The PDK used here is ASAP7 with modified .lib files: the timing, capacitance and power values were changed, while the .lef, .gds and wire RC files are unchanged. All results below are for the modified .lib, and differ from what the original PDK gives.

**config.mk**
```make
export PLATFORM = asap7
export DESIGN_NAME = ser_word_collector
export DESIGN_NICKNAME = d
export VERILOG_FILES = /design/src/rtl/ser_word_collector.sv
export SDC_FILE = /design/constraint.sdc
export NUM_CORES = 1
export LEC_CHECK = 0
export BC_NLDM_LIB_FILES = /design/modified/asap7sc7p5t_AO_RVT_FF_nldm_211120.lib /design/modified/asap7sc7p5t_INVBUF_RVT_FF_nldm_220122.lib /design/modified/asap7sc7p5t_OA_RVT_FF_nldm_211120.lib /design/modified/asap7sc7p5t_SIMPLE_RVT_FF_nldm_211120.lib /design/modified/asap7sc7p5t_SEQ_RVT_FF_nldm_220123.lib
export BUFFER_PORTS_ARGS = -buffer_cell BUFx2_ASAP7_75t_R
export CORE_MARGIN = 2
export CORE_UTILIZATION = 50
export CORNER = BC
export CTS_BUF_LIST = BUFx8_ASAP7_75t_R
export DETAILED_ROUTE_END_ITERATION = 16
export HOLD_SLACK_MARGIN = 2.0
export PLACE_DENSITY_LB_ADDON = 0.12
export REMOVE_ABC_BUFFERS = 1
export SETUP_SLACK_MARGIN = 50.0
export SYNTH_ARGS = -nofsm -noshare
export SYNTH_HDL_FRONTEND = slang
export SYNTH_SLANG_ARGS = --single-unit
```
**constraint.sdc**
```tcl
# times in ps, capacitances in fF
create_clock -name clk -period 400 [get_ports clk]
set_input_delay 40 -clock clk [delete_from_list [all_inputs] [get_ports clk]]
set_output_delay 40 -clock clk [all_outputs]
set_load 5 [all_outputs]
```
**src/rtl/ser_word_collector.sv**
```systemverilog
// ser_word_collector: packs the detector's serial payload into WIDTH-bit words.
// A single-entry output buffer presents each word with its bit length on a
// valid/ready port. frameDone pulses once per payload frame, and overflow is
// a sticky flag set when a completed word has to be dropped.
module ser_word_collector #(
  parameter int WIDTH = 8,
  parameter int LEN_W = 4
) (
  input  logic             clk,
  input  logic             rst,
  input  logic             Clk_EN,
  input  logic             serIn,
  input  logic             serInValid,
  input  logic             parReady,
  output logic [WIDTH-1:0] parOut,
  output logic [LEN_W-1:0] parLen,
  output logic             parValid,
  output logic             frameDone,
  output logic             overflow
);

  typedef enum logic {
    IDLE    = 1'b0,
    COLLECT = 1'b1
  } state_t;

  localparam logic [LEN_W-1:0] FULL_LEN = LEN_W'(WIDTH);

  state_t           state_p0;
  state_t           state_nxt;
  logic [WIDTH-1:0] shift_p0;
  logic [WIDTH-1:0] shift_nxt;
  logic [WIDTH-1:0] shifted;
  logic [LEN_W-1:0] cnt_p0;
  logic [LEN_W-1:0] cnt_nxt;
  logic [LEN_W-1:0] cnt_inc;
  logic             commit;
  logic [WIDTH-1:0] commit_word;
  logic [LEN_W-1:0] commit_len;
  logic             done_nxt;
  logic             load;

  assign shifted = {shift_p0[WIDTH-2:0], serIn};
  assign cnt_inc = cnt_p0 + LEN_W'(1);

  // Next-state logic: collection only advances on enabled edges
  always_comb begin
    state_nxt   = state_p0;
    shift_nxt   = shift_p0;
    cnt_nxt     = cnt_p0;
    commit      = 1'b0;
    commit_word = '0;
    commit_len  = '0;
    done_nxt    = 1'b0;
    if (Clk_EN) begin
      case (state_p0)
        IDLE: begin
          if (serInValid) begin
            shift_nxt = {{(WIDTH-1){1'b0}}, serIn};
            cnt_nxt   = LEN_W'(1);
            state_nxt = COLLECT;
          end
        end
        COLLECT: begin
          if (serInValid) begin
            if (cnt_inc == FULL_LEN) begin
              // Full word: hand it off and restart from an empty register
              commit      = 1'b1;
              commit_word = shifted;
              commit_len  = FULL_LEN;
              shift_nxt   = '0;
              cnt_nxt     = '0;
            end else begin
              shift_nxt = shifted;
              cnt_nxt   = cnt_inc;
            end
          end else begin
            // Frame end: flush any partial word (upper bits already zero)
            if (cnt_p0 != '0) begin
              commit      = 1'b1;
              commit_word = shift_p0;
              commit_len  = cnt_p0;
            end
            done_nxt  = 1'b1;
            shift_nxt = '0;
            cnt_nxt   = '0;
            state_nxt = IDLE;
          end
        end
        default: state_nxt = IDLE;
      endcase
    end
  end

  // A committed word enters the buffer if it is empty or being drained now
  assign load = commit & (~parValid | parReady);

  // ---- stage p0: collection state ----
  // Collection state register
  always_ff @(posedge clk) begin
    if (rst) begin
      state_p0 <= IDLE;
      shift_p0 <= '0;
      cnt_p0   <= '0;
    end else begin
      state_p0 <= state_nxt;
      shift_p0 <= shift_nxt;
      cnt_p0   <= cnt_nxt;
    end
  end

  // ---- stage p1: output buffer and status flags ----
  // Output buffer, frame-end pulse and sticky overflow
  always_ff @(posedge clk) begin
    if (rst) begin
      parOut    <= '0;
      parLen    <= '0;
      parValid  <= 1'b0;
      frameDone <= 1'b0;
      overflow  <= 1'b0;
    end else begin
      frameDone <= done_nxt;
      if (load) begin
        parOut   <= commit_word;
        parLen   <= commit_len;
        parValid <= 1'b1;
      end else if (parValid && parReady) begin
        parValid <= 1'b0;
      end
      if (commit && parValid && !parReady) begin
        overflow <= 1'b1;
      end
    end
  end

endmodule

```
**asap7_excerpts/config.mk**
```make
# Some lines of asap7/config.mk
# The design's config.mk overrides what is set with ?=.
export DONT_USE_CELLS          = *x1p*_ASAP7* *xp*_ASAP7*
export DONT_USE_CELLS          += SDF* ICG*
export IO_PLACER_H             ?= M4
export IO_PLACER_V             ?= M5
export MIN_ROUTING_LAYER       ?= M2
export MIN_CLK_ROUTING_LAYER   ?= M4
export MAX_ROUTING_LAYER       ?= M7
```
**asap7_excerpts/tech.lef**
```lef
# Some lines of asap7/lef/asap7_tech_1x_201209.lef
LAYER M2
  TYPE ROUTING ;
  DIRECTION HORIZONTAL ;
  WIDTH 0.018 ;
  PITCH 0.045 0.036 ;
END M2
LAYER M3
  TYPE ROUTING ;
  DIRECTION VERTICAL ;
  PITCH 0.036 ;
  WIDTH 0.018 ;
END M3
LAYER M4
  TYPE ROUTING ;
  DIRECTION HORIZONTAL ;
  PITCH 0.048 ;
  WIDTH 0.024 ;
END M4
LAYER M5
  TYPE ROUTING ;
  DIRECTION VERTICAL ;
  PITCH 0.048 ;
  WIDTH 0.024 ;
END M5
LAYER M6
  TYPE ROUTING ;
  DIRECTION HORIZONTAL ;
  PITCH 0.064 ;
  WIDTH 0.032 ;
END M6
LAYER M7
  TYPE ROUTING ;
  DIRECTION VERTICAL ;
  PITCH 0.064 ;
  WIDTH 0.032 ;
  TYPE ROUTING ;
  DIRECTION VERTICAL ;
END M7
# Some lines of asap7/lef/asap7sc7p5t_28_R_1x_220121a.lef
SITE asap7sc7p5t
  CLASS CORE ;
  SIZE 0.054 BY 0.270 ;
END asap7sc7p5t
```
**asap7_excerpts/setRC.tcl**
```tcl
# Some lines of asap7/setRC.tcl
# Resistance in kohm and capacitance in fF, per um of wire. Final timing uses extracted values instead.
set_layer_rc -layer M2 -resistance 4.62311E-02 -capacitance 1.84542E-01
set_layer_rc -layer M3 -resistance 3.63251E-02 -capacitance 1.53955E-01
set_layer_rc -layer M4 -resistance 2.03083E-02 -capacitance 1.89434E-01
set_layer_rc -layer M5 -resistance 1.93005E-02 -capacitance 1.71593E-01
set_layer_rc -layer M6 -resistance 1.18619E-02 -capacitance 1.76146E-01
set_layer_rc -layer M7 -resistance 1.25311E-02 -capacitance 1.47030E-01
set_wire_rc -signal -resistance 3.23151E-02 -capacitance 1.73323E-01
set_wire_rc -clock -resistance 5.13971E-02 -capacitance 1.44549E-01
```
**asap7_excerpts/modified/cells.lib**
```liberty
/* Modified .lib (not the original ASAP7 values) */
/* Excerpt of the modified library that the flow read. It holds, for a selection of cell families,
   the type with the most total area after synthesis (run 1). Some cells of the worst setup path
   after layout (run 1) are included. Some of that path's arcs have their delay table, with only the
   index points near the path's slews and loads. Of an arc's conditions, only those that set its
   delay on the path are kept. Further tables are examples, with their first few index points only.
   Units and nominal conditions, the same in each file, are given once. Everything else is left out.
   */
/* /design/modified/asap7sc7p5t_AO_RVT_FF_nldm_211120.lib (modified) */
library (asap7sc7p5t_AO_RVT_FF_nldm_211120) {
  delay_model : table_lookup;
  capacitive_load_unit (1,ff);
  leakage_power_unit : "1pW";
  time_unit : "1ps";
  voltage_unit : "1V";
  nom_voltage : 0.77;
  lu_table_template (delay_template_7x7_x1) {
    variable_1 : input_net_transition;
    variable_2 : total_output_net_capacitance;
  }
  power_lut_template (power_template_7x7_x1) {
    variable_1 : input_transition_time;
    variable_2 : total_output_net_capacitance;
  }
  cell (AO32x1_ASAP7_75t_R) {
    area : 0.11664;
    pin (Y) {
      direction : output;
      function : "(A1 * A2 * A3) + (B1 * B2)";
      timing () {
        related_pin : "A3";
        timing_sense : positive_unate;
        timing_type : combinational;
        when : "(A1 * A2 * B1 * !B2)";
        cell_fall (delay_template_7x7_x1) {
          index_1 ("5, 10");
          index_2 ("11.52, 23.04");
          values ( \
            "42.8191, 66.0757", \
            "43.878, 67.1362" \
          );
        }
      }
    }
    pin (A1) {
      direction : input;
      capacitance : 0.639323;
    }
    pin (A2) {
      direction : input;
      capacitance : 0.540198;
    }
    pin (A3) {
      direction : input;
      capacitance : 0.595065;
    }
    pin (B1) {
      direction : input;
      capacitance : 0.558795;
    }
    pin (B2) {
      direction : input;
      capacitance : 0.509552;
    }
  }
  cell (AOI21x1_ASAP7_75t_R) {
    area : 0.11664;
    leakage_power () {
      value : 73.5213;
    }
    pin (Y) {
      direction : output;
      function : "(!A1 * !B) + (!A2 * !B)";
      timing () {
        related_pin : "A2";
        timing_sense : negative_unate;
        timing_type : combinational;
        cell_rise (delay_template_7x7_x1) {
          index_1 ("5, 10, 20");
          index_2 ("0.72, 1.44");
          values ( \
            "6.59108, 8.21101", \
            "7.63465, 9.27664", \
            "9.20852, 11.1056" \
          );
        }
      }
      internal_power () {
        related_pin : "B";
        when : "(!A1 * !A2)";
        rise_power (power_template_7x7_x1) {
          index_1 ("5, 10");
          index_2 ("0.36, 0.72, 1.44");
          values ( \
            "0.237104, 0.240595, 0.244223", \
            "0.233114, 0.235051, 0.238467" \
          );
        }
      }
    }
    pin (A1) {
      direction : input;
      capacitance : 1.42576;
    }
    pin (A2) {
      direction : input;
      capacitance : 1.25324;
    }
    pin (B) {
      direction : input;
      capacitance : 1.42786;
    }
  }
}
/* /design/modified/asap7sc7p5t_INVBUF_RVT_FF_nldm_220122.lib (modified) */
library (asap7sc7p5t_INVBUF_RVT_FF_nldm_211120) {
  lu_table_template (delay_template_7x7_x1) {
    variable_1 : input_net_transition;
    variable_2 : total_output_net_capacitance;
  }
  cell (BUFx2_ASAP7_75t_R) {
    area : 0.0729;
    leakage_power () {
      value : 53.9267;
    }
    pin (Y) {
      direction : output;
      function : "A";
      timing () {
        related_pin : "A";
        timing_sense : positive_unate;
        timing_type : combinational;
        cell_rise (delay_template_7x7_x1) {
          index_1 ("5, 10");
          index_2 ("1.44, 2.88, 5.76");
          values ( \
            "8.59811, 10.1477, 12.8954", \
            "9.63125, 11.1769, 13.9263" \
          );
        }
      }
    }
    pin (A) {
      direction : input;
      capacitance : 0.54819;
    }
  }
  cell (INVx1_ASAP7_75t_R) {
    area : 0.04374;
    leakage_power () {
      value : 37.1825;
    }
    pin (Y) {
      direction : output;
      function : "!A";
      timing () {
        related_pin : "A";
        timing_sense : negative_unate;
        timing_type : combinational;
        cell_rise (delay_template_7x7_x1) {
          index_1 ("5, 10");
          index_2 ("0.72, 1.44, 2.88");
          values ( \
            "3.60364, 4.97388, 7.65702", \
            "4.62915, 6.14069, 8.81174" \
          );
        }
      }
    }
    pin (A) {
      direction : input;
      capacitance : 0.670042;
    }
  }
}
/* /design/modified/asap7sc7p5t_OA_RVT_FF_nldm_211120.lib (modified) */
library (asap7sc7p5t_OA_RVT_FF_nldm_211120) {
  lu_table_template (delay_template_7x7_x1) {
    variable_1 : input_net_transition;
    variable_2 : total_output_net_capacitance;
  }
  power_lut_template (power_template_7x7_x1) {
    variable_1 : input_transition_time;
    variable_2 : total_output_net_capacitance;
  }
  cell (OA31x2_ASAP7_75t_R) {
    area : 0.2187;
    leakage_power () {
      value : 104.185;
    }
    pin (Y) {
      direction : output;
      function : "(A1 * B1) + (A2 * B1) + (A3 * B1)";
      timing () {
        related_pin : "A1";
        timing_sense : positive_unate;
        timing_type : combinational;
        cell_rise (delay_template_7x7_x1) {
          index_1 ("5, 10, 20");
          index_2 ("1.44, 2.88, 5.76");
          values ( \
            "17.8934, 20.2656, 24.2352", \
            "19.0192, 21.3999, 25.3627", \
            "21.5346, 23.9037, 27.8497" \
          );
        }
      }
      internal_power () {
        related_pin : "B1";
        when : "(!A1 * !A2 * A3)";
        rise_power (power_template_7x7_x1) {
          index_1 ("5, 10, 20");
          index_2 ("1.44, 2.88, 5.76");
          values ( \
            "0.176395, 0.181945, 0.19011", \
            "0.173495, 0.178952, 0.187134", \
            "0.171039, 0.174917, 0.184012" \
          );
        }
      }
    }
    pin (A1) {
      direction : input;
      capacitance : 1.12339;
    }
    pin (A2) {
      direction : input;
      capacitance : 1.12834;
    }
    pin (A3) {
      direction : input;
      capacitance : 1.33249;
    }
    pin (B1) {
      direction : input;
      capacitance : 0.639589;
    }
  }
}
/* /design/modified/asap7sc7p5t_SIMPLE_RVT_FF_nldm_211120.lib (modified) */
library (asap7sc7p5t_SIMPLE_RVT_FF_nldm_250407) {
  lu_table_template (delay_template_7x7) {
    variable_1 : input_net_transition;
    variable_2 : total_output_net_capacitance;
  }
  cell (AND3x1_ASAP7_75t_R) {
    area : 0.08748;
    cell_leakage_power : 41.2687;
    leakage_power () {
      value : 41.2687;
    }
    pin (Y) {
      direction : output;
      function : "(A * B * C)";
    }
    pin (A) {
      direction : input;
      capacitance : 0.666388;
    }
    pin (B) {
      direction : input;
      capacitance : 0.624696;
    }
    pin (C) {
      direction : input;
      capacitance : 0.658325;
    }
  }
  cell (AND3x2_ASAP7_75t_R) {
    area : 0.10206;
    pin (Y) {
      direction : output;
      function : "(A * B * C)";
      timing () {
        related_pin : "B";
        timing_sense : positive_unate;
        timing_type : combinational;
        cell_fall (delay_template_7x7) {
          index_1 ("40, 80");
          index_2 ("1.44, 2.88, 5.76, 11.52");
          values ( \
            "14.7935, 16.3192, 18.9006, 23.6331", \
            "18.8782, 20.5304, 23.2134, 27.9838" \
          );
        }
      }
    }
    pin (A) {
      direction : input;
      capacitance : 0.667209;
    }
    pin (B) {
      direction : input;
      capacitance : 0.624582;
    }
    pin (C) {
      direction : input;
      capacitance : 0.658428;
    }
  }
  cell (NAND3x1_ASAP7_75t_R) {
    area : 0.16038;
    cell_leakage_power : 122.263;
    leakage_power () {
      value : 122.263;
    }
    pin (Y) {
      direction : output;
      function : "(!A) + (!B) + (!C)";
      timing () {
        related_pin : "A";
        timing_sense : negative_unate;
        timing_type : combinational;
        cell_rise (delay_template_7x7) {
          index_1 ("5, 10");
          index_2 ("0.72, 1.44, 2.88");
          values ( \
            "6.70183, 8.72954, 12.5644", \
            "8.20525, 10.1842, 14.0222" \
          );
        }
      }
    }
    pin (A) {
      direction : input;
      capacitance : 1.64799;
    }
    pin (B) {
      direction : input;
      capacitance : 1.60307;
    }
    pin (C) {
      direction : input;
      capacitance : 1.54676;
    }
  }
  cell (NOR2x1_ASAP7_75t_R) {
    area : 0.08748;
    cell_leakage_power : 32.5698;
    leakage_power () {
      value : 32.5698;
    }
    pin (Y) {
      direction : output;
      function : "(!A * !B)";
      timing () {
        related_pin : "A";
        timing_sense : negative_unate;
        timing_type : combinational;
        cell_rise (delay_template_7x7) {
          index_1 ("5, 10, 20");
          index_2 ("0.72, 1.44, 2.88");
          values ( \
            "8.58054, 10.9695, 15.642", \
            "10.1218, 12.587, 17.2829", \
            "12.1074, 15.0466, 20.2645" \
          );
        }
      }
    }
    pin (A) {
      direction : input;
      capacitance : 1.06765;
    }
    pin (B) {
      direction : input;
      capacitance : 1.08211;
    }
  }
  cell (OR3x1_ASAP7_75t_R) {
    area : 0.08748;
    cell_leakage_power : 38.5876;
    leakage_power () {
      value : 38.5876;
    }
    pin (Y) {
      direction : output;
      function : "(A) + (B) + (C)";
    }
    pin (A) {
      direction : input;
      capacitance : 0.529493;
    }
    pin (B) {
      direction : input;
      capacitance : 0.496681;
    }
    pin (C) {
      direction : input;
      capacitance : 0.523477;
    }
  }
  cell (OR4x1_ASAP7_75t_R) {
    area : 0.10206;
    pin (Y) {
      direction : output;
      function : "(A) + (B) + (C) + (D)";
      timing () {
        related_pin : "C";
        timing_sense : positive_unate;
        timing_type : combinational;
        cell_fall (delay_template_7x7) {
          index_1 ("20, 40, 80, 160");
          index_2 ("1.44, 2.88");
          values ( \
            "33.896, 39.1241", \
            "37.3186, 42.6122", \
            "42.5608, 48.0259", \
            "51.8445, 57.5371" \
          );
        }
      }
    }
    pin (A) {
      direction : input;
      capacitance : 0.532113;
    }
    pin (B) {
      direction : input;
      capacitance : 0.497052;
    }
    pin (C) {
      direction : input;
      capacitance : 0.495991;
    }
    pin (D) {
      direction : input;
      capacitance : 0.510659;
    }
  }
}
/* /design/modified/asap7sc7p5t_SEQ_RVT_FF_nldm_220123.lib (modified) */
library (asap7sc7p5t_SEQ_RVT_FF_nldm_220123) {
  lu_table_template (delay_template_7x7) {
    variable_1 : input_net_transition;
    variable_2 : total_output_net_capacitance;
  }
  power_lut_template (passive_power_template_7x1) {
    variable_1 : input_transition_time;
  }
  cell (DFFHQNx1_ASAP7_75t_R) {
    area : 0.2916;
    leakage_power () {
      value : 97.9537;
    }
    pin (QN) {
      direction : output;
      function : "IQN";
      timing () {
        related_pin : "CLK";
        timing_sense : non_unate;
        timing_type : rising_edge;
        cell_fall (delay_template_7x7) {
          index_1 ("10, 20");
          index_2 ("2.88, 5.76, 11.52, 23.04");
          values ( \
            "39.6474, 47.7977, 61.3795, 86.4714", \
            "42.1405, 50.2935, 63.9032, 88.9682" \
          );
        }
      }
    }
    pin (CLK) {
      direction : input;
      capacitance : 0.626412;
      internal_power () {
        when : "(!D * !QN)";
        fall_power (passive_power_template_7x1) {
          index_1 ("5, 10, 20");
          values ( \
            "0.613148, 0.608199, 0.603794" \
          );
        }
      }
    }
    pin (D) {
      direction : input;
      capacitance : 0.74562;
    }
    ff (IQN,IQNN) {
      clocked_on : "CLK";
      next_state : "!D";
    }
  }
}
```
The following results are with the modified .lib, not the original.
The excerpt's cells in the synthesized netlist (run 1)
{"lib_cell": "DFFHQNx1", "count": 28, "area_um2": 8.165}
{"lib_cell": "AOI21x1", "count": 15, "area_um2": 1.750}
{"lib_cell": "OA31x2", "count": 8, "area_um2": 1.750}
{"lib_cell": "OR3x1", "count": 17, "area_um2": 1.487}
{"lib_cell": "INVx1", "count": 20, "area_um2": 0.875}
{"lib_cell": "BUFx2", "count": 11, "area_um2": 0.802}
{"lib_cell": "OR4x1", "count": 5, "area_um2": 0.510}
{"lib_cell": "AND3x1", "count": 5, "area_um2": 0.437}
{"lib_cell": "NOR2x1", "count": 5, "area_um2": 0.437}
{"lib_cell": "NAND3x1", "count": 2, "area_um2": 0.321}
{"lib_cell": "AO32x1", "count": 1, "area_um2": 0.117}
{"lib_cell": "AND3x2", "count": 1, "area_um2": 0.102}
{"lib_cell": "types not in the excerpt (13)", "count": 54, "area_um2": 6.634}
{"lib_cell": "total", "count": 172, "area_um2": 23.386}

Cell delays on the worst setup path of the routed design (run 1)
Loads are pin plus wire capacitance. Wire resistance can move a delay away from a plain table lookup.
{"block": "layout_launch", "path_kind": "register to register", "launch_clock_arrival_ps": 25.1}
{"lib_cell": "DFFHQNx1", "arc": "CLK -> QN", "edges": "rise -> fall", "input_wire_delay_ps": 0.0, "in_slew_ps": 12.7, "fanout": 8, "load_fF": 9.05, "arc_delay_ps": 56.0}
{"lib_cell": "AND3x2", "arc": "B -> Y", "edges": "fall -> fall", "input_wire_delay_ps": 0.6, "in_slew_ps": 51.8, "fanout": 3, "load_fF": 2.95, "arc_delay_ps": 17.6}
{"lib_cell": "AO32x1", "arc": "A3 -> Y", "edges": "fall -> fall", "input_wire_delay_ps": 0.1, "in_slew_ps": 7.8, "fanout": 12, "load_fF": 14.11, "arc_delay_ps": 46.8}
{"lib_cell": "OR4x1", "arc": "C -> Y", "edges": "fall -> fall", "input_wire_delay_ps": 1.6, "in_slew_ps": 68.8, "fanout": 1, "load_fF": 1.57, "arc_delay_ps": 41.5}
{"lib_cell": "AOI21x1", "arc": "A2 -> Y", "edges": "fall -> rise", "input_wire_delay_ps": 0.2, "in_slew_ps": 17.9, "fanout": 1, "load_fF": 0.94, "arc_delay_ps": 9.4}
{"block": "layout_path_end", "arrival_ps": 199.0, "required_ps": 413.6, "setup_slack_ps": 214.6}

The following results are with the modified .lib, not the original.
==> impl_metrics.tcl, run 1 <==
set metrics [dict create \
    synth.top_cell.area_share 0.349 \
    fmax_mhz 5390 \
    drtPass1Iterations 2 \
    grt_usage 0.0401 \
    cts-root-buf "BUFx8" \
    grt_first_pass_wirelength_um 648 \
    grt_max_degree 24 \
    crit_chain "AND3x2 -> AO32x1 -> OR4x1 -> AOI21x1" \
    syn_avg_cell_area_um2 0.136 \
    tightest_slew_ps 125 \
    synth_seq_cells 28 \
    slowest_stage "DFFHQNx1" \
    die_area_um2 117 \
    crit_family "simple AND/OR/NAND/NOR gates" \
    grt_util_m4 0.0139 \
    syn_inst 172 \
    routed-via-count 1464 \
    hold_viol_final 0 \
    die_w_um 10.8 \
    drv_cap 0 \
    ctsResizeCount 0 \
    globalRoute.busiestLayer "M2" \
    worstSetupStartpointType "register" \
    vias_per_cell 6.42 \
    rows 24 \
    synth_top_area_cell "DFFHQNx1" \
    start_util 0.535 \
    dp_hpwl_um 290 \
    drc 0 \
    drt_iter0_markers 8 \
    irDropWorstVdd_mv 1.82 \
    status "finished clean" \
    path_class "reg -> reg" \
    grtUsagem2 0.0937 \
    dpl.cell_count 224 \
    cts_buffers 3 \
    cts_setup_buffers 0 \
    slew_viol_final 0 \
    gp_congestion 0.494 \
    n_fill_cell 235 \
    yosysSeqAreaShare 0.349 \
    min_period_over_period 0.464 \
    grt_pass1_vias 1357 \
    num-nets-final 187 \
    io_pins 21 \
    synth_commonest_cells "28 x DFFHQNx1, 20 x INVx1, 17 x OR3x1, 15 x AOI21x1" \
    cts_hold_buf 0 \
    hp-class "in -> reg" \
    yosys_warnings 1 \
    cts_buffer_depth 2 \
    routedWlPerCell_um 1.69 \
    post-route-util 0.581 \
    end_kind "register" \
    cp.required_ps 414 \
    rsz0062_at_grt "false" \
    setup_viol 0 \
    cts_tree "done" \
    antenna_cells 0 \
    seqCellArea_um2 8.16 \
    synthArstFlopShare 0 \
    syn_area_um2 23.4 \
    grt-ovfl-total 0 \
    die_y_um 10.8 \
    area_growth_pct 8.67 \
    fin_skew_ps 2.79 \
    cts.sinks 28 \
    fin_cells 228 \
    drive_above_1_share 0.367 \
    htree_levels 1 \
    clock_latency_ps 25 \
    multi_input_area_um2 12.9 \
    gr-usage-m3 0.0751 \
    synth_ff_type "DFFHQNx1" \
    p_per_area_nw_per_um2 7260 \
    core_area_um2 43.7 \
    postRouteAntennaNets 0 \
    finalWorstPathRequiredPeriod_ps 185 \
    p_leak_nw 10.3 \
    portBuffers 20 \
    synth.most_common_cell "DFFHQNx1" \
    hold_slack_ps 25.6 \
    routed_wl_um 385 \
    synth.distinct_cells 25 \
    crit_path_max_incr_delay_ps 56 \
    finalSetupTns_ps 0 \
    crit_arrival_ps 199 \
    cp_num_buf_inv 0 \
    synth_area_leaders "DFFHQNx1 35%, OA31x2 7.5%, AOI21x1 7.5%, OR3x1 6.4%, AOI211x1 6.0%" \
    cts.reportedPaths.clkPinSlew_ps 13 \
    path_max_fanout 12 \
    maxSlewHeadroom 0.610 \
]
-- kinds of logic after synthesis --
kind of cell | share of synthesized area
AO/OA/AOI/OAI | 0.329
buffers and inverters | 0.100
flip-flops | 0.349
AND/OR/NAND/NOR | 0.222
-- power by group --
| part | total, mW | switching, mW | internal, mW |
|---|---|---|---|
| logic | 0.0256 | 0.0188 | 0.00678 |
| registers | 0.0930 | 0.00200 | 0.0910 |
| clock network | 0.0658 | 0.0377 | 0.0281 |
| total | 0.184 | 0.0586 | 0.126 |
-- registers in the layout, summed over array words and instances (netlist names) --
register / flops
frameDone: 1
overflow: 1
parLen: 4
parOut: 8
cnt_p0: 4
parValid: 1
state_p0: 1
shift_p0: 8
-- layer usage --
| metal | wire length [um] | share of wire |
|---|---|---|
| M5 | 9 | 0.023 |
| M3 | 178 | 0.46 |
| M4 | 22 | 0.057 |
| M6 | 0 | 0 |
| M7 | 0 | 0 |
| M2 | 174 | 0.45 |
-- cell usage in the layout (no fill, tap or decap) --
cell and n:
NOR2x1 5, OR4x1 5, NAND3x1 2, NOR3x2 1
INVx1 20, AOI21x1 15, OA211x2 3, OA21x2 11
AO31x2 4, AO21x1 3, AOI211x1 8, AND3x1 5
AND3x2 1, OR2x2 11, OR3x1 17, NAND2x1 3
AND2x2 2, AND4x1 2, DFFHQNx1 28, BUFx2 20
OA31x2 8, BUFx8 3, AO32x1 1, INVx2 2
-- area by class of cell --
cell class / count / share of cell area
well taps: 48 / 0.0551
multi-input cells: 107 / 0.507
repair buffers: 20 / 0.0574
clock buffers: 3 / 0.0207
flip-flops and latches: 28 / 0.321
inverters: 21 / 0.0367
clock inverters: 1 / 0.00229
-- final timing paths --
check	cells past startpoint	end	startpoint	slack, ps
worst min-delay path	2	frameDone	Clk_EN	26
worst max-delay path	4	parLen[2]	cnt_p0[1]	215
worst max register to register	4	parLen[2]	cnt_p0[1]	215
worst min register to register	1	overflow	overflow	35
-- through the flow --
stage	area [um2]	power, mW	worst slack [ps]
6_report	25.4	0.184	215
2_1_floorplan	22.0	0.114	225
4_1_cts	25.4	0.185	217
5_1_grt	25.4	0.189	210
3_3_place_gp	24.8	0.121	218
3_5_place_dp	24.8	0.122	216
Note: power is estimated with default switching activity, not from simulation.
==> inputs of run 2 (changes only) <==
Settings changed: ABC_AREA set to 1.
Clock period 400 ps to 185 ps, I/O delays scaled along.
The following results are with the modified .lib, not the original.
==> impl_metrics.tcl, run 2 <==
set metrics [dict create \
    irDropWorstVdd_mv 5.47 \
    syn_area_um2 23.2 \
    reg2reg_slack_ps 52 \
    r2r_start "cnt_p0[0]" \
    crit_family "flip-flops" \
    grt_max_degree 16 \
    drt_iter0_markers 12 \
    crit_path_max_incr_delay_ps 42 \
    portBuffers 20 \
    syn_inst 191 \
    cts-root-buf "BUFx8" \
    slew_viol_final 0 \
    synth_comb_area_leader "compound AO/OA/AOI/OAI gates" \
    mostFrequentLayoutCells "39 x INVx1, 28 x DFFHQNx1, 25 x AND2x2" \
    wl_m4_um 24 \
    cts_hold_buf 0 \
    yosys_warnings 1 \
    tightest_slew_ps 61.2 \
    grt-ovfl-total 0 \
    slowest_stage "DFFHQNx1" \
    yosys.area_share.simple 0.213 \
    final_area_um2 27.7 \
    crit_chain "INVx3 -> AND3x4 -> INVx3 -> OAI21x1 -> BUFx6f -> NAND2x2 -> BUFx6f -> OAI21x1 -> AND2x4" \
    wl_m2_um 162 \
    gp_congestion 0.497 \
    cp_num_buf_inv 4 \
    synth-compound-area-share 0.294 \
    crit_arrival_ps 151 \
    core_area_um2 43.7 \
    path_depth 9 \
    seqCellArea_um2 8.16 \
    path_max_fanout 5 \
    pre_cts_ws_ps 32.9 \
    synth_top_area_cell "DFFHQNx1" \
    start_util 0.530 \
    wl_m3_um 187 \
    n_fill_cell 255 \
    endpoint "parOut[5]" \
    fmax_mhz 7500 \
    io_pins 21 \
    rsz0062_at_grt "true" \
    synth_commonest_cells "41 x INVx1, 28 x DFFHQNx1, 26 x AND2x2, 15 x AOI21x1, 14 x OAI21x1" \
    synth.top_cell.area_share 0.352 \
    rows 24 \
    grt_pass1_vias 1422 \
    synthAdderAreaFrac 0 \
    r2r_cells 9 \
    min_period_over_period 0.721 \
    synthXorXnorAreaFrac 0 \
    yosysSeqAreaShare 0.352 \
    clock_latency_ps 26 \
    die_y_um 10.8 \
    end_kind "register" \
    maxSlewHeadroom 0.809 \
    p_leak_nw 13.8 \
    hp-class "in -> reg" \
    vias_per_cell 5.65 \
    fin_skew_ps 3.27 \
    setup_viol 0 \
    worstSetupStartpointType "register" \
    num-nets-final 228 \
    p_per_area_nw_per_um2 14700 \
    dpl.cell_count 249 \
    rr_endpoint "parOut[5]" \
    postRouteAntennaNets 0 \
    drive_above_1_share 0.432 \
    cts.sinks 28 \
    drtPass1Iterations 2 \
    drv_cap 0 \
    die_area_um2 117 \
    synth.most_common_cell "INVx1" \
    place_area_um2 25.0 \
    routed_wl_um 387 \
    reg_top3 "parOut x8, shift_p0 x8" \
    drc 0 \
    routed-via-count 1514 \
    antenna_cells 0 \
    dp_hpwl_um 281 \
    final_common_cell "INVx1" \
    path_class "reg -> reg" \
    routedWlPerCell_um 1.44 \
    status "finished clean" \
    syn_avg_cell_area_um2 0.121 \
    multi_input_area_um2 12.2 \
    grt_usage 0.0420 \
    finalWorstPathRequiredPeriod_ps 133 \
    htree_levels 1 \
    synth_area_leaders "DFFHQNx1 35%, AND2x2 9.8%, INVx1 7.7%, AOI21x1 7.5%, OAI21x1 7.0%" \
    synth.distinct_cells 23 \
    finalSetupTns_ps 0 \
    synth_ff_type "DFFHQNx1" \
    fin_cells 268 \
    synth_seq_cells 28 \
    timing.final.ws_setup_ps 51.6 \
    cts_tree "done" \
    cts.reportedPaths.clkPinSlew_ps 16 \
    cp.required_ps 202 \
    grt_first_pass_wirelength_um 640 \
    area_growth_pct 19.3 \
    die_w_um 10.8 \
    synthArstFlopShare 0 \
    cp-startpoint "cnt_p0[0]" \
    cts_buffer_depth 2 \
    cts_buffers 3 \
    hold_viol_final 0 \
]
[run 2: cell types whose count changed after synthesis, sizes merged, moves of 7 or more]
cell | previous run | this run
AND2 | 2 | 35
AOI211 | 8 | 0
AOI22 | 0 | 8
INV | 21 | 48
OA31 | 8 | 0
OAI21 | 0 | 14
OAI22 | 0 | 7
OR2 | 11 | 0
OR3 | 17 | 0
[run 2: kinds of logic after synthesis]
kind of cell           Yosys count
buffers and inverters           58
AOI/OAI and AO/OA               57
and+or+nand+nor                 48
DFF                             28
[run 2: report_power, final]
part / leakage [nW] / switching [mW] / total (mW) / internal, mW
Sequential: 2.99 / 0.00366 / 0.201 / 0.197
Combinational: 10.6 / 0.0431 / 0.0668 / 0.0237
Clock: 0.283 / 0.0785 / 0.138 / 0.0598
Total: 13.8 / 0.125 / 0.406 / 0.281
[run 2: through the flow]
step	hold slack, ps	utilization	power (mW)
6_report	8.46	0.633	0.406
2_1_floorplan	13.6	-	0.251
3_3_place_gp	34.8	0.572	0.264
3_5_place_dp	35.1	0.572	0.264
5_1_grt	8.59	0.633	0.418
4_1_cts	9.34	0.604	0.404
[run 2: what timing repair did]
action / in CTS / in global routing
setup buffers: 6 / 8
gates cloned: 1 / 1
endpoints found under the setup margin: 13 / 18
pin swaps: 5 / 8
resized for setup: 0 / 10
[run 2: worst min path at each step]
stage	startpoint	to	slack, ps	depth (start not counted)
final	serIn	shift_p0[0]	8	4
after global routing	Clk_EN	frameDone	9	3
after CTS	Clk_EN	frameDone	9	3
after detailed placement	Clk_EN	frameDone	35	3
after global placement	Clk_EN	frameDone	35	3
after floorplan	rst	parLen[3]	14	1
[run 2: routing by layer]
layer / part of all wire / GRT usage / up-vias
M4: 0.062 / 0.0124 / 13
M6: 0 / 0 / 0
M3: 0.48 / 0.0841 / 52
M2: 0.42 / 0.0931 / 792
M1: - / - / 657
M5: 0.034 / 0.0131 / 0
M7: 0 / 0 / -
[run 2: worst min-delay path, delay by kind of cell]
kind                   cells  cell delay, ps
AO/OA/AOI/OAI              2              16
buffers and inverters      2              11
[run 2: area by class of cell]
type | instances | share of cell area
tap | 48 | 0.0506
clock buffer | 3 | 0.0190
sequential | 28 | 0.295
multi-input combinational | 106 | 0.442
inverter | 48 | 0.0827
timing repair buffer | 35 | 0.111
==> inputs of run 3 (changes only) <==
Settings changed: ABC_AREA 1 to 0.
Clock period 185 ps to 120 ps, I/O delays scaled along.
The following results are with the modified .lib, not the original.
==> impl_metrics.tcl, run 3 (synthesis gave the netlist of run 1 again) <==
set metrics [dict create \
    crit_family "compound AO/OA/AOI/OAI gates" \
    timing.final.ws_setup_ps -20.4 \
    final_common_cell "BUFx3" \
    cts_buffers 3 \
    core_area_um2 43.7 \
    drt_iter0_markers 67 \
    path_class "reg -> reg" \
    intPower_mw 0.451 \
    drtPass1Iterations 4 \
    grt_pass1_vias 1658 \
    reg_top3 "parOut x8, shift_p0 x8" \
    end_kind "register" \
    grt_max_degree 18 \
    postRouteAntennaNets 0 \
    slowest_stage "DFFHQNx1" \
    cp.required_ps 132 \
    start_util 0.535 \
    grtUsagem2 0.107 \
    routed_wl_um 467 \
    pre_cts_ws_ps -27.1 \
    cts.sinks 28 \
    rows 24 \
    irDropWorstVdd_mv 6.99 \
    antenna_cells 0 \
    min_period_over_period 1.17 \
    status "complete, but fails checks" \
    crit_chain "BUFx3 -> BUFx6f -> AND3x2 -> AO32x1 -> BUFx5 -> OA31x2 -> AOI211x1" \
    mostFrequentLayoutCells "51 x BUFx3, 28 x DFFHQNx1, 19 x INVx1" \
    p_per_area_nw_per_um2 21700 \
    gp_congestion 0.519 \
    hp-class "in -> reg" \
    fin_skew_ps 1.49 \
    crit_path_max_incr_delay_ps 31 \
    p_switching_mw 0.215 \
    comb_power_share 0.194 \
    maxSlewHeadroom 0.810 \
    vias_per_cell 6.14 \
    die_area_um2 117 \
    drv_cap 0 \
    htree_levels 1 \
    slew_viol_final 0 \
    die_y_um 10.8 \
    hold_slack_ps 6.25 \
    grt_usage 0.0497 \
    finalWorstPathRequiredPeriod_ps 140 \
    p_leak_nw 14.8 \
    hold_viol_final 0 \
    globalRoute.busiestLayer "M3" \
    dp_hpwl_um 340 \
    grt_util_m4 0.0120 \
    cts-root-buf "BUFx8" \
    grt-ovfl-total 0 \
    gr-usage-m3 0.107 \
    p_seq_frac 0.461 \
    n_fill_cell 244 \
    crit_arrival_ps 153 \
    cts.reportedPaths.clkPinSlew_ps 11 \
    num-nets-final 237 \
    worstSetupStartpointType "register" \
    rsz0062_at_grt "true" \
    clkPwrFrac 0.345 \
    worstHoldStart "Clk_EN" \
    drc 0 \
    routedWlPerCell_um 1.68 \
    post-route-util 0.701 \
    io_pins 21 \
    drive_above_1_share 0.513 \
    area_growth_pct 31.1 \
    violations "negative setup slack" \
    tightest_slew_ps 60.8 \
    routed-via-count 1707 \
    swShare 0.323 \
    clock_latency_ps 24 \
    setup_viol 24 \
    cp-startpoint "cnt_p0[0]" \
    cp_num_buf_inv 3 \
    grt_first_pass_wirelength_um 788 \
    portBuffers 20 \
    die_w_um 10.8 \
    cts_tree "done" \
    fmax_mhz 7120 \
    cts_buffer_depth 2 \
    path_max_fanout 8 \
    r2r_start "cnt_p0[0]" \
]
==> run 3: cell types whose count changed in the layout (fill, tap and decap cells not counted), sizes merged, moves of 11 or more <==
cell and change:
BUF +34, AND2 -33, OR2 +11, INV -26
OAI21 -14, OR3 +17
==> run 3: layer usage <==
metal	vias up	wire length, um
M1	713	-
M2	910	191
M3	69	242
M4	15	22
M5	0	11
M6	0	0
M7	-	0
==> run 3: timing repair <==
| action | CTS | global route |
|---|---|---|
| gates cloned | 1 | 0 |
| hold endpoints to repair | 1 | 0 |
| gates resized for setup | 28 | 3 |
| endpoints found under the setup margin | 43 | 43 |
| hold buffers | 2 | 0 |
| pin swaps | 10 | 9 |
| setup buffers | 17 | 2 |
==> run 3: path summary, 6_finish.rpt <==
path	endpoint	depth (start not counted)	slack, ps
worst min register to register	cnt_p0[2]	2	43
worst min-delay path	frameDone	3	6
worst max register to register	parOut[4]	7	-20
worst max-delay path	parOut[4]	7	-20
==> run 3: per-stage QoR <==
stage,total power [mW],std cells,TNS [ps],instance area [um2]
2_1_floorplan,0.379,156,-1184,22.0
4_1_cts,0.666,276,-302,30.4
3_3_place_gp,0.424,252,-477,27.5
3_5_place_dp,0.426,252,-545,27.5
5_1_grt,0.684,278,-437,30.7
6_report,0.666,278,-329,30.7
==> run 3: area by class of cell <==
type	instances	area, um2	area share
Clock buffer	3	0.525	0.0171
Clock inverter	1	0.0875	0.00285
Inverter	21	0.977	0.0319
Multi-Input combinational cell	108	13.0	0.424
Sequential cell	28	8.16	0.266
Tap cell	48	1.40	0.0456
Timing Repair Buffer	69	6.52	0.213
==> run 3: worst reg2reg max path, delay by kind of cell (launching register included) <==
family	cells	stage delay [ps]
AO/OA/AOI/OAI	3	52
buffers and inverters	3	37
flip-flops	1	31
AND/OR/NAND/NOR	1	8
==> run 3: power by group through the flow <==
stage          Sequential, mW  Clock, mW  Combinational (mW)
6_report                0.307      0.230               0.129
5_1_grt                 0.307      0.243               0.134
4_1_cts                 0.307      0.233               0.126
3_5_place_dp            0.316          0               0.110
3_3_place_gp            0.316          0               0.108
2_1_floorplan           0.318          0              0.0608
